<file path="config.mk">
export PLATFORM = asap7
export DESIGN_NAME = fpu_seq
export DESIGN_NICKNAME = d
export VERILOG_FILES = /design/src/rtl/ibex_pkg.sv /design/src/rtl/fpu_seq.sv
export SDC_FILE = /design/constraint.sdc
export NUM_CORES = 1
export LEC_CHECK = 0
export ABC_CLOCK_PERIOD_IN_PS = 250
export BUFFER_PORTS_ARGS = -buffer_cell BUFx3_ASAP7_75t_R
export CAP_MARGIN = 20
export CORE_MARGIN = 0.5
export CORE_UTILIZATION = 48
export CORNER = BC
export CTS_BUF_LIST = BUFx16f_ASAP7_75t_R
export CTS_CLUSTER_SIZE = 28
export DETAILED_ROUTE_END_ITERATION = 6
export HOLD_SLACK_MARGIN = 8.0
export PLACE_DENSITY_LB_ADDON = 0.1
export SYNTH_ARGS = -nofsm -noshare
export SYNTH_HDL_FRONTEND = slang
export SYNTH_SLANG_ARGS = --single-unit
</file>
<file path="constraint.sdc">
# times in ps, capacitances in fF
create_clock -name clk_i -period 250 [get_ports clk_i]
set_input_delay 12.5 -clock clk_i [delete_from_list [all_inputs] [get_ports clk_i]]
set_output_delay 12.5 -clock clk_i [all_outputs]
set_load 0.5 [all_outputs]
</file>
<file path="src/rtl/ibex_pkg.sv">
// Shared FP types for the core's FP issue path and the FPU sequencer.
//   fp_alu_op_e      operator encoding understood by the bfloat16 FPU datapath
//   fpu_seq_state_e  state encoding of fpu_seq
package ibex_pkg;

    localparam int unsigned FP_W = 32;

    typedef enum logic [2:0] {
        FP_ALU_ADD  = 3'd0,
        FP_ALU_SUB  = 3'd1,
        FP_ALU_MUL  = 3'd2,
        FP_ALU_DIV  = 3'd3,
        FP_ALU_MIN  = 3'd4,
        FP_ALU_MAX  = 3'd5,
        FP_ALU_CVT  = 3'd6,
        FP_ALU_MADD = 3'd7
    } fp_alu_op_e;

    typedef enum logic [1:0] {
        FPU_SEQ_IDLE     = 2'd0,
        FPU_SEQ_EXEC     = 2'd1,
        FPU_SEQ_MADD_ADD = 2'd2,
        FPU_SEQ_DONE     = 2'd3
    } fpu_seq_state_e;

endpackage

</file>
<file path="src/rtl/fpu_seq.sv">
// fpu_seq: shares the combinational bfloat16 FPU with the FP issue path.
// Takes one request at a time, drives the FPU from captured operands,
// registers the FPU result and holds it on a valid/ready response channel.
// MADD is executed as MUL then ADD when FPU_SEQ_MADD_EN is defined; without
// the macro MADD completes immediately with result 0 and rsp_illegal_o set.
//
// Ports:
//   clk_i, rst_i (async, active-high), flush_i (abort in-flight op)
//   req_valid_i/req_ready_o, req_op_i, req_a_i, req_b_i, req_c_i, req_mode_i
//   fpu_operator_o, fpu_operand_a_o, fpu_operand_b_o, fpu_mode_o -> FPU
//   fpu_result_i <- FPU (combinational)
//   rsp_valid_o/rsp_ready_i, rsp_result_o, rsp_illegal_o, busy_o
//
// state    | meaning
// IDLE     | waiting for a request
// EXEC     | first FPU pass (MUL for MADD)
// MADD_ADD | second MADD pass: product + c
// DONE     | response valid, waiting for rsp_ready_i
import ibex_pkg::*;

module fpu_seq (
    input  logic             clk_i,
    input  logic             rst_i,
    input  logic             flush_i,
    input  logic             req_valid_i,
    output logic             req_ready_o,
    input  fp_alu_op_e       req_op_i,
    input  logic [FP_W-1:0]  req_a_i,
    input  logic [FP_W-1:0]  req_b_i,
    input  logic [FP_W-1:0]  req_c_i,
    input  logic [1:0]       req_mode_i,
    output fp_alu_op_e       fpu_operator_o,
    output logic [FP_W-1:0]  fpu_operand_a_o,
    output logic [FP_W-1:0]  fpu_operand_b_o,
    output logic [1:0]       fpu_mode_o,
    input  logic [FP_W-1:0]  fpu_result_i,
    output logic             rsp_valid_o,
    input  logic             rsp_ready_i,
    output logic [FP_W-1:0]  rsp_result_o,
    output logic             rsp_illegal_o,
    output logic             busy_o
);

    fpu_seq_state_e  state_q, state_d;
    fp_alu_op_e      op_q;
    logic [FP_W-1:0] a_q, b_q, result_q;
    logic [1:0]      mode_q;
    logic            illegal_q;
    logic            accept;

`ifdef FPU_SEQ_MADD_EN
    logic [FP_W-1:0] c_q;
`else
    logic            unused_c;
    assign unused_c = ^req_c_i;
`endif

    assign accept        = req_ready_o && req_valid_i;
    assign busy_o        = (state_q != FPU_SEQ_IDLE);
    assign rsp_valid_o   = (state_q == FPU_SEQ_DONE);
    assign rsp_result_o  = result_q;
    assign rsp_illegal_o = illegal_q;

    always_ff @(posedge clk_i or posedge rst_i) begin
        if (rst_i) state_q <= FPU_SEQ_IDLE;
        else       state_q <= state_d;
    end

    always_comb begin
        state_d     = state_q;
        req_ready_o = 1'b0;
        case (state_q)
            FPU_SEQ_IDLE: begin
                req_ready_o = !flush_i;
                if (req_valid_i && !flush_i) state_d = FPU_SEQ_EXEC;
            end
            FPU_SEQ_EXEC: begin
`ifdef FPU_SEQ_MADD_EN
                if (op_q == FP_ALU_MADD) state_d = FPU_SEQ_MADD_ADD;
                else                     state_d = FPU_SEQ_DONE;
`else
                state_d = FPU_SEQ_DONE;
`endif
            end
`ifdef FPU_SEQ_MADD_EN
            FPU_SEQ_MADD_ADD: state_d = FPU_SEQ_DONE;
`endif
            FPU_SEQ_DONE: begin
                if (rsp_ready_i) state_d = FPU_SEQ_IDLE;
            end
            default: state_d = FPU_SEQ_IDLE;
        endcase
        if (flush_i) state_d = FPU_SEQ_IDLE;
    end

    // Outside the active passes the FPU sees the captured request, so its
    // inputs stay quiet while idle or while a response is pending.
    always_comb begin
        fpu_operator_o  = op_q;
        fpu_operand_a_o = a_q;
        fpu_operand_b_o = b_q;
        fpu_mode_o      = mode_q;
`ifdef FPU_SEQ_MADD_EN
        if (state_q == FPU_SEQ_EXEC && op_q == FP_ALU_MADD) begin
            fpu_operator_o = FP_ALU_MUL;
        end else if (state_q == FPU_SEQ_MADD_ADD) begin
            // Product is re-fed truncated to its bfloat16 half.
            fpu_operator_o  = FP_ALU_ADD;
            fpu_operand_a_o = {result_q[FP_W-1:16], 16'd0};
            fpu_operand_b_o = c_q;
        end
`endif
    end

    always_ff @(posedge clk_i or posedge rst_i) begin
        if (rst_i) begin
            op_q      <= FP_ALU_ADD;
            a_q       <= '0;
            b_q       <= '0;
            mode_q    <= '0;
            result_q  <= '0;
            illegal_q <= 1'b0;
`ifdef FPU_SEQ_MADD_EN
            c_q       <= '0;
`endif
        end else begin
            if (accept) begin
                op_q   <= req_op_i;
                a_q    <= req_a_i;
                b_q    <= req_b_i;
                mode_q <= req_mode_i;
`ifdef FPU_SEQ_MADD_EN
                c_q    <= req_c_i;
`endif
            end
            if (!flush_i) begin
                if (state_q == FPU_SEQ_EXEC) begin
`ifdef FPU_SEQ_MADD_EN
                    result_q  <= fpu_result_i;
                    illegal_q <= 1'b0;
`else
                    if (op_q == FP_ALU_MADD) begin
                        result_q  <= '0;
                        illegal_q <= 1'b1;
                    end else begin
                        result_q  <= fpu_result_i;
                        illegal_q <= 1'b0;
                    end
`endif
                end
`ifdef FPU_SEQ_MADD_EN
                if (state_q == FPU_SEQ_MADD_ADD) result_q <= fpu_result_i;
`endif
            end
        end
    end

endmodule

</file>
<file path="asap7_excerpts/config.mk">
# Excerpt of asap7/config.mk
# A value set with ?= is a default, which the design's own settings replace.
export DONT_USE_CELLS          = *x1p*_ASAP7* *xp*_ASAP7*
export DONT_USE_CELLS          += SDF* ICG*
export IO_PLACER_H             ?= M4
export IO_PLACER_V             ?= M5
export MIN_ROUTING_LAYER       ?= M2
export MIN_CLK_ROUTING_LAYER   ?= M4
export MAX_ROUTING_LAYER       ?= M7
</file>
<file path="asap7_excerpts/tech.lef">
# Excerpt of asap7/lef/asap7_tech_1x_201209.lef
LAYER M1
  TYPE ROUTING ;
  DIRECTION VERTICAL ;
  PITCH 0.036 ;
  WIDTH 0.018 ;
END M1
LAYER M2
  TYPE ROUTING ;
  DIRECTION HORIZONTAL ;
  WIDTH 0.018 ;
  PITCH 0.045 0.036 ;
END M2
LAYER M3
  TYPE ROUTING ;
  DIRECTION VERTICAL ;
  PITCH 0.036 ;
  WIDTH 0.018 ;
END M3
LAYER M4
  TYPE ROUTING ;
  DIRECTION HORIZONTAL ;
  PITCH 0.048 ;
  WIDTH 0.024 ;
END M4
LAYER M5
  TYPE ROUTING ;
  DIRECTION VERTICAL ;
  PITCH 0.048 ;
  WIDTH 0.024 ;
END M5
LAYER M6
  TYPE ROUTING ;
  DIRECTION HORIZONTAL ;
  PITCH 0.064 ;
  WIDTH 0.032 ;
END M6
LAYER M7
  TYPE ROUTING ;
  DIRECTION VERTICAL ;
  PITCH 0.064 ;
  WIDTH 0.032 ;
  TYPE ROUTING ;
  DIRECTION VERTICAL ;
END M7
# Excerpt of asap7/lef/asap7sc7p5t_28_R_1x_220121a.lef
SITE asap7sc7p5t
  CLASS CORE ;
  SIZE 0.054 BY 0.270 ;
END asap7sc7p5t
</file>
<file path="asap7_excerpts/setRC.tcl">
# Excerpt of asap7/setRC.tcl
# kohm/um and fF/um, for estimates until the routed wires are extracted.
set_layer_rc -layer M2 -resistance 4.62311E-02 -capacitance 1.84542E-01
set_layer_rc -layer M3 -resistance 3.63251E-02 -capacitance 1.53955E-01
set_layer_rc -layer M4 -resistance 2.03083E-02 -capacitance 1.89434E-01
set_layer_rc -layer M5 -resistance 1.93005E-02 -capacitance 1.71593E-01
set_layer_rc -layer M6 -resistance 1.18619E-02 -capacitance 1.76146E-01
set_layer_rc -layer M7 -resistance 1.25311E-02 -capacitance 1.47030E-01
set_wire_rc -signal -resistance 3.23151E-02 -capacitance 1.73323E-01
set_wire_rc -clock -resistance 5.13971E-02 -capacitance 1.44549E-01
</file>
<file path="asap7_excerpts/cells.lib">
/* An excerpt, not the whole library; the values are those that the flow read. It holds, for a
   selection of cell families, the type with the most total area after synthesis. It also covers
   part of the worst setup path after synthesis. Delay tables are given for some arcs of that path,
   cut to the rows and columns near its slews and loads. All files have the units and conditions of
   the first. Everything else is left out. */
/* asap7/lib/NLDM/asap7sc7p5t_INVBUF_RVT_FF_nldm_220122.lib.gz */
library (asap7sc7p5t_INVBUF_RVT_FF_nldm_211120) {
  delay_model : table_lookup;
  capacitive_load_unit (1,ff);
  leakage_power_unit : "1pW";
  time_unit : "1ps";
  voltage_unit : "1V";
  nom_temperature : 0;
  nom_voltage : 0.77;
  operating_conditions (PVT_0P77V_0C) {
    process : 1;
    temperature : 0;
    voltage : 0.77;
  }
  lu_table_template (delay_template_7x7_x1) {
    variable_1 : input_net_transition;
    variable_2 : total_output_net_capacitance;
  }
  cell (BUFx12f_ASAP7_75t_R) {
    area : 0.26244;
    pin (Y) {
      direction : output;
      function : "A";
      timing () {
        related_pin : "A";
        timing_sense : positive_unate;
        timing_type : combinational;
        cell_rise (delay_template_7x7_x1) {
          index_1 ("5, 10");
          index_2 ("5.76, 11.52, 23.04");
          values ( \
            "11.7695, 13.6289, 16.8438", \
            "13.2901, 15.1454, 18.3575" \
          );
        }
      }
    }
    pin (A) {
      direction : input;
      capacitance : 2.60175;
    }
  }
  cell (INVx1_ASAP7_75t_R) {
    area : 0.04374;
    leakage_power () {
      value : 32.6162;
    }
    pin (Y) {
      direction : output;
      function : "!A";
    }
    pin (A) {
      direction : input;
      capacitance : 0.683716;
    }
  }
}
/* asap7/lib/NLDM/asap7sc7p5t_OA_RVT_FF_nldm_211120.lib.gz */
library (asap7sc7p5t_OA_RVT_FF_nldm_211120) {
  lu_table_template (delay_template_7x7_x1) {
    variable_1 : input_net_transition;
    variable_2 : total_output_net_capacitance;
  }
  cell (OA21x2_ASAP7_75t_R) {
    area : 0.10206;
    leakage_power () {
      value : 118.393;
    }
    pin (Y) {
      direction : output;
      function : "(A1 * B) + (A2 * B)";
      timing () {
        related_pin : "A2";
        timing_sense : positive_unate;
        timing_type : combinational;
        cell_rise (delay_template_7x7_x1) {
          index_1 ("5, 10");
          index_2 ("1.44, 2.88");
          values ( \
            "15.2143, 17.7537", \
            "16.5926, 19.1316" \
          );
        }
      }
    }
    pin (A1) {
      direction : input;
      capacitance : 0.618357;
    }
    pin (A2) {
      direction : input;
      capacitance : 0.64849;
    }
    pin (B) {
      direction : input;
      capacitance : 0.636321;
    }
  }
}
/* asap7/lib/NLDM/asap7sc7p5t_SIMPLE_RVT_FF_nldm_211120.lib.gz */
library (asap7sc7p5t_SIMPLE_RVT_FF_nldm_250407) {
  lu_table_template (delay_template_7x7) {
    variable_1 : input_net_transition;
    variable_2 : total_output_net_capacitance;
  }
  cell (AND4x1_ASAP7_75t_R) {
    area : 0.10206;
    pin (Y) {
      direction : output;
      function : "(A * B * C * D)";
      timing () {
        related_pin : "A";
        timing_sense : positive_unate;
        timing_type : combinational;
        cell_rise (delay_template_7x7) {
          index_1 ("5, 10, 20, 40");
          index_2 ("0.72, 1.44");
          values ( \
            "19.0343, 21.9196", \
            "20.1919, 23.0759", \
            "22.7831, 25.654", \
            "26.5672, 29.4923" \
          );
        }
      }
    }
    pin (A) {
      direction : input;
      capacitance : 0.65759;
    }
    pin (B) {
      direction : input;
      capacitance : 0.613859;
    }
    pin (C) {
      direction : input;
      capacitance : 0.612111;
    }
    pin (D) {
      direction : input;
      capacitance : 0.630056;
    }
  }
  cell (OR4x1_ASAP7_75t_R) {
    area : 0.10206;
    cell_leakage_power : 68.2901;
    leakage_power () {
      value : 68.2901;
    }
    pin (Y) {
      direction : output;
      function : "(A) + (B) + (C) + (D)";
    }
    pin (A) {
      direction : input;
      capacitance : 0.65693;
    }
    pin (B) {
      direction : input;
      capacitance : 0.613645;
    }
    pin (C) {
      direction : input;
      capacitance : 0.612334;
    }
    pin (D) {
      direction : input;
      capacitance : 0.630443;
    }
  }
}
/* asap7/lib/NLDM/asap7sc7p5t_SEQ_RVT_FF_nldm_220123.lib */
library (asap7sc7p5t_SEQ_RVT_FF_nldm_220123) {
  lu_table_template (delay_template_7x7) {
    variable_1 : input_net_transition;
    variable_2 : total_output_net_capacitance;
  }
  cell (DFFASRHQNx1_ASAP7_75t_R) {
    area : 0.37908;
    leakage_power () {
      value : 190.671;
    }
    pin (QN) {
      direction : output;
      function : "IQN";
      timing () {
        related_pin : "CLK";
        timing_sense : non_unate;
        timing_type : rising_edge;
        cell_rise (delay_template_7x7) {
          index_1 ("5, 10");
          index_2 ("0.72, 1.44");
          values ( \
            "36.9439, 40.4758", \
            "38.459, 42.001" \
          );
        }
      }
    }
    pin (CLK) {
      direction : input;
      capacitance : 0.503152;
    }
    pin (D) {
      direction : input;
      capacitance : 0.623429;
    }
    pin (RESETN) {
      direction : input;
      capacitance : 0.802909;
    }
    pin (SETN) {
      direction : input;
      capacitance : 1.16446;
    }
    ff (IQN,IQNN) {
      clear : "!SETN";
      clocked_on : "CLK";
      next_state : "!D";
      preset : "!RESETN";
    }
  }
}
</file>
# After elaboration in Yosys (flattened, before gate mapping)
# Cells that the tools add are included.
[totals]
reg_bits = 104
[op_classes]
bitwise = 1
n_reduce_logical = 7
muxes = 7
eq_ne = 5
[op_table]
columns = ["operator", "n"]
rows = [
  ["$mux W32", 1],
  ["$mux W2", 3],
  ["$pmux W2 S3", 1],
  ["$reduce_and A2 Y1", 2],
  ["$eq A3 B3 Y1 const B", 1],
  ["$ne A3 B2 Y1 const B", 1],
  ["$ne A3 B3 Y1 const B", 1],
  ["$eq A2 B1 Y1 const B", 1],
  ["$eq A2 B2 Y1 const B", 1],
  ["$logic_and A1 B1 Y1", 2],
  ["$logic_not A2 Y1", 1],
  ["$mux W1", 2],
  ["$reduce_bool A2 Y1", 1],
  ["$logic_not A1 Y1", 1],
  ["$not A1 Y1", 1],
]

# Logic depth before layout (Yosys ltp)
[depth]
depth_word = 5
depth_mapped = 7
ltp_nobuf = 3

# Worst setup path before layout
# OpenSTA, ideal clock, no wires.
[synth_path]
kind = "register to register"
startpoint = "reg state_q[1]"
endpoint = "reg a_q[17], in the netlist fpu_operand_a_o[17]"
arrival_time_ps = 135.1
path_stages_with_launch = 7
synth_period_minus_slack_ps = 149.7
slack_ps = 100.3
cell_sequence = "DFFASRHQNx1 > BUFx3 > AND4x1 > BUFx6f > BUFx12f > BUFx12f > OA21x2"
[synth_between]
elab_chain_len = 3
[synth_rtl]
columns = ["element", "line", "text"]
rows = [
  ["from (decl)", "fpu_seq.sv:44", "fpu_seq_state_e state_q, state_d;"],
  ["from (signal assigned)", "fpu_seq.sv:66", "else state_q <= state_d;"],
  ["$logic_not A2 Y1", "fpu_seq.sv:72", "case (state_q)"],
  ["$mux W1", "fpu_seq.sv:72", ""],
  ["$logic_and A1 B1 Y1", "fpu_seq.sv:58", "assign accept = req_ready_o && req_valid_i;"],
  ["to (signal assigned)", "fpu_seq.sv:129", "a_q <= req_a_i;"],
  ["to (decl)", "fpu_seq.sv:46", "logic [FP_W-1:0] a_q, b_q, result_q;"],
]
# No other way between the ends.
# A chain may end at the register's enable or synchronous reset.

# Final worst setup path
[layout_path]
startpoint = "reg state_q[1]"
endpoint = "reg mode_q[0], in the netlist fpu_mode_o[0]"
[layout_between]
elab_chain_len = 3
[layout_rtl]
columns = ["element", "line", "text"]
rows = [
  ["$logic_not A2 Y1", "fpu_seq.sv:72", ""],
  ["$mux W1", "fpu_seq.sv:72", ""],
  ["$logic_and A1 B1 Y1", "fpu_seq.sv:58", ""],
  ["to (signal assigned)", "fpu_seq.sv:131", "mode_q <= req_mode_i;"],
  ["to (decl)", "fpu_seq.sv:47", "logic [1:0] mode_q;"],
]
# No other way between the ends.

# The excerpt's cells in the synthesized netlist
[synth_cell_usage]
columns = ["cell", "n", "area_um2"]
rows = [
  ["DFFASRHQNx1", 104, 39.424],
  ["OA21x2", 70, 7.144],
  ["OR4x1", 69, 7.042],
  ["INVx1", 105, 4.593],
  ["BUFx12f", 2, 0.525],
  ["AND4x1", 1, 0.102],
  ["other types (12)", 79, 8.019],
  ["total", 430, 66.849],
]

# Worst setup path after synthesis, arc by arc
# OpenSTA, ideal clock, no wires.
[synth_launch]
kind = "register to register"
launch_clk_at_ps = 0.0
[synth_arcs]
columns = ["cell", "arc", "edge_in_out", "input_slew_ps", "load_fF", "cell_delay_ps", "t_out_ps"]
rows = [
  ["DFFASRHQNx1", "CLK -> QN", "rise -> rise", 0.0, 0.69, 35.3, 35.3],
  ["BUFx3", "A -> Y", "rise -> rise", 13.3, 5.78, 18.6, 53.9],
  ["AND4x1", "A -> Y", "rise -> rise", 14.8, 1.33, 23.9, 77.8],
  ["BUFx6f", "A -> Y", "rise -> rise", 14.6, 6.07, 15.8, 93.5],
  ["BUFx12f", "A -> Y", "rise -> rise", 9.6, 8.44, 14.0, 107.5],
  ["BUFx12f", "A -> Y", "rise -> rise", 8.6, 6.48, 13.1, 120.6],
  ["OA21x2", "A2 -> Y", "rise -> rise", 7.5, 0.62, 14.5, 135.1],
]
[synth_capture]
arrival_time_ps = 135.1
required_ps = 235.4
slack_ps = 100.3

==> summary.md <==
| Metric | Value |
|---|---|
| Total gr overflow | 0 |
| CP Data Required Time | 272 ps |
| Cts bufs inserted | 9 |
| Port buffer count | between 200 and 250 |
| Slowest cell on crit path | DFFASRHQNx1 |
| DIE WIDTH | between 10 and 15 um |
| Register area | approximately 39 um2 |
| Routed wire length | 1620 um |
| Ys Warns | 1 |
| Maximum VDD drop | between 8 and 9 mV |
| Full die area | 163.9 um2 |
| NetSw | between 0.5 and 0.6 mW |
| Setup Crit Path Kind | flop to flop |
| Share of layout cells above drive strength 1 | 51.15% |
| Final setup violation count | 0 |
| Leak pwr | around 51 nW |
| Crit-path max FO | between 50 and 60 |
| TritonCTS clock tree | done |
| Synth Instances | 430 |
| Switching share of power | ~27% |
| H-tree Lvls | 3 |
| WL/cell | 1.695 um |
| Final Hold Vio Count | 0 |
| Placed Area | between 80 and 90 um2 |
| Seq/Total Area, Yosys | about three fifths |
| Clk Latency, worst-skew pair | between 30 and 40 ps |
| Via count | 5952 |
| Ys flop type | DFFASRHQNx1 |
| # nets final | ~1.0k |
| Post-CTS Resized | 0 |
| Filler Cell Count | about 620 |
| PD cells | ~21000 nW/um2 |
| Area of the multi-input gates | ~19 um2 |
| DRC violations left | 0 |
| I/O Pins | ~240 |
| Mean number of vias per cell | 6.226 |
| Layout Cell Area excl Fill | slightly above 100 um2 |
| Slowest stage delay, CP | approximately 59 ps |
| Starting Density | about half |
| First-pass GRT wire length | about 2600 um |
| Comb power frac | 34.6% |
| Post-synthesis cell type count | 18 |
| Worst Skew | between 2 and 3 ps |
| Cell area after synthesis | 66.85 um2 |
| Post-layout min period | 200.8 ps |
| Main area contributors after synthesis | DFFASRHQNx1 59%, OA21x2 11%, OR4x1 11% |
| CP arrival | 223 ps |
| Post-synth top area share | between 50% and 60% |
| Power Internal | ~1.6 mW |
| Root Buffer | BUFx16f |
| Initial DRC count | between 150 and 200 |
| Reg clk slew, reported paths | 10 ps |
| Total track usage | around 12% |
| RSZ-0062 raised after global routing | false |
| Worst path cell trace | AND4x1, BUFx3, OA21x2 |
| Critical Path End Type | flop |
| Antenna-violating nets left | 0 |
| Slew headroom | between 30% and 40% |
| Inserted Diodes | 0 |
| Pre-Repair DR Iteration Count | 2 |
| Min-Delay Path Class | input pin to flop |
| Sink Count | 104 |
| Clock share of power | around a quarter |
| P&R area growth vs syn | 54.37% |
| Status | finished clean |
| Final setup TNS | 0 ps |
| Pins Over Slew Limit | 0 |
| CORE AREA | 136.0 um2 |
| Post-Syn Area per Cell | 0.1555 um2 |
| Top post-synthesis cells by count | 105 x INVx1, 104 x DFFASRHQNx1, 70 x OA21x2 |
| FFs w/ async S/R, synth | 100.0% |
| Global placement routability congestion | around 0.57 |
| Die height | 12.80 um |
| Critical Path Start Type | flop |
| Worst Tran Pin Value | ~200 ps |
| Vias in the first global route | roughly 5.7k |
| FP Rows | 43 |
| Yosys top cell by area | DFFASRHQNx1 |
| Cell with the most instances after synthesis | INVx1 |
| Max_cap viols | 0 |
| Pin count of the biggest net entering global routing | 71 |
| Synthesis-stage register bit count | 104 |
| CTS max path bufs | 2 |
| Post-DP HPWL | 1034 um |
| Part of the cycle the worst path needs | about four fifths |
| Peak Freq | 4.980 GHz |
| Flop pwr share | between 30% and 40% |
-- logic make-up (layout without fill, tap and decap cells) --
kind of cell / count (synthesis) / count (layout) / share of synthesized area [%]
simple gates: 79 / 79 / 11.86
other cells: 1 / 104 / 0.06543
flops: 104 / 104 / 58.97
buf+inv: 143 / 480 / 11.95
compound gates: 103 / 103 / 17.14
-- placed cells by master, fill, tap and decap left out, drive strengths merged --
cell type  count
AND3           2
AND4           1
AO22          32
AOI21          1
BUF          368
DFFASRHQN    104
INV          112
NAND2          2
NOR2           3
OA21          70
OR2            1
OR3            1
OR4           69
TIEHI        104
-- power by group through the flow --
| stage | Combinational [mW] | Sequential, mW | Clock [mW] |
|---|---|---|---|
| 2_1_floorplan | 0.368 | 0.859 | 0 |
| 4_1_cts | 0.748 | 0.852 | 0.574 |
| 3_5_place_dp | 0.694 | 0.862 | 0 |
| 3_3_place_gp | 0.690 | 0.860 | 0 |
| 6_report | 0.752 | 0.851 | 0.571 |
| 5_1_grt | 0.785 | 0.857 | 0.593 |
-- sequential cells by signal (all words and copies together) (netlist names) --
name             flops
fpu_operator_o       3
fpu_operand_a_o     32
rsp_illegal_o        1
state_q              2
rsp_result_o        32
fpu_operand_b_o     32
fpu_mode_o           2
-- final timing paths --
kind,startpoint,endpoint,slack (ps),depth (start not counted)
worst max-delay path,state_q[1],fpu_mode_o[0],49,3
worst min-delay path,fpu_result_i[12],rsp_result_o[12],9,4
worst max register to register,state_q[1],fpu_mode_o[0],49,3
worst min register to register,rsp_illegal_o,rsp_illegal_o,40,1
max in group asynchronous,rst_i,rsp_result_o[19],149,5
min in group asynchronous,rst_i,fpu_operand_a_o[11],19,4
-- per-stage QoR --
stage                     hold slack, ps  power, mW  cells  worst slack (ps)  utilization, %
final                              8.941      2.173    956             49.20           75.85
after global routing               8.842      2.235    956             44.97           75.85
after CTS                          8.384      2.173    956             51.79           75.85
after detailed placement           25.39      1.555    801             63.51           65.97
after global placement             25.19      1.550    801             66.48           65.97
after floorplan                    14.45      1.227    533             46.16               -
-- worst max-delay path, delay by kind of cell (launching register included) --
kind                   cells  cell delay (ps)
AND/OR/NAND/NOR            1               31
buffers and inverters      1               37
flip-flops                 1               59
AO/OA/AOI/OAI              1               30
-- area by class of cell --
type                       count  share of cell area, %
sequential                   104                  38.20
timing repair buffer         359                  28.51
multi-input combinational    182                  18.79
inverter                     106                  4.521
tie                          104                  4.408
clock buffer                   9                  2.797
tap                           86                  2.430
clock inverter                 6                 0.3391
-- metal layers --
layer / routed length [um] / vias up / GRT usage [%] / share of wire [%]
M1: - / 2194 / - / -
M2: 536 / 3086 / 27.42 / 33
M3: 796 / 541 / 24.79 / 49
M4: 189 / 131 / 3.523 / 12
M5: 98 / 0 / 4.859 / 6.0
M6: 0 / 0 / 0 / 0
M7: 0 / - / 0 / 0
-- timing repair --
action                                 4_1_cts  5_1_grt
setup buffers                                0        0
endpoints found under the hold margin      132        0
hold buffers                               140        0
Power figures use the tool's default switching activity.
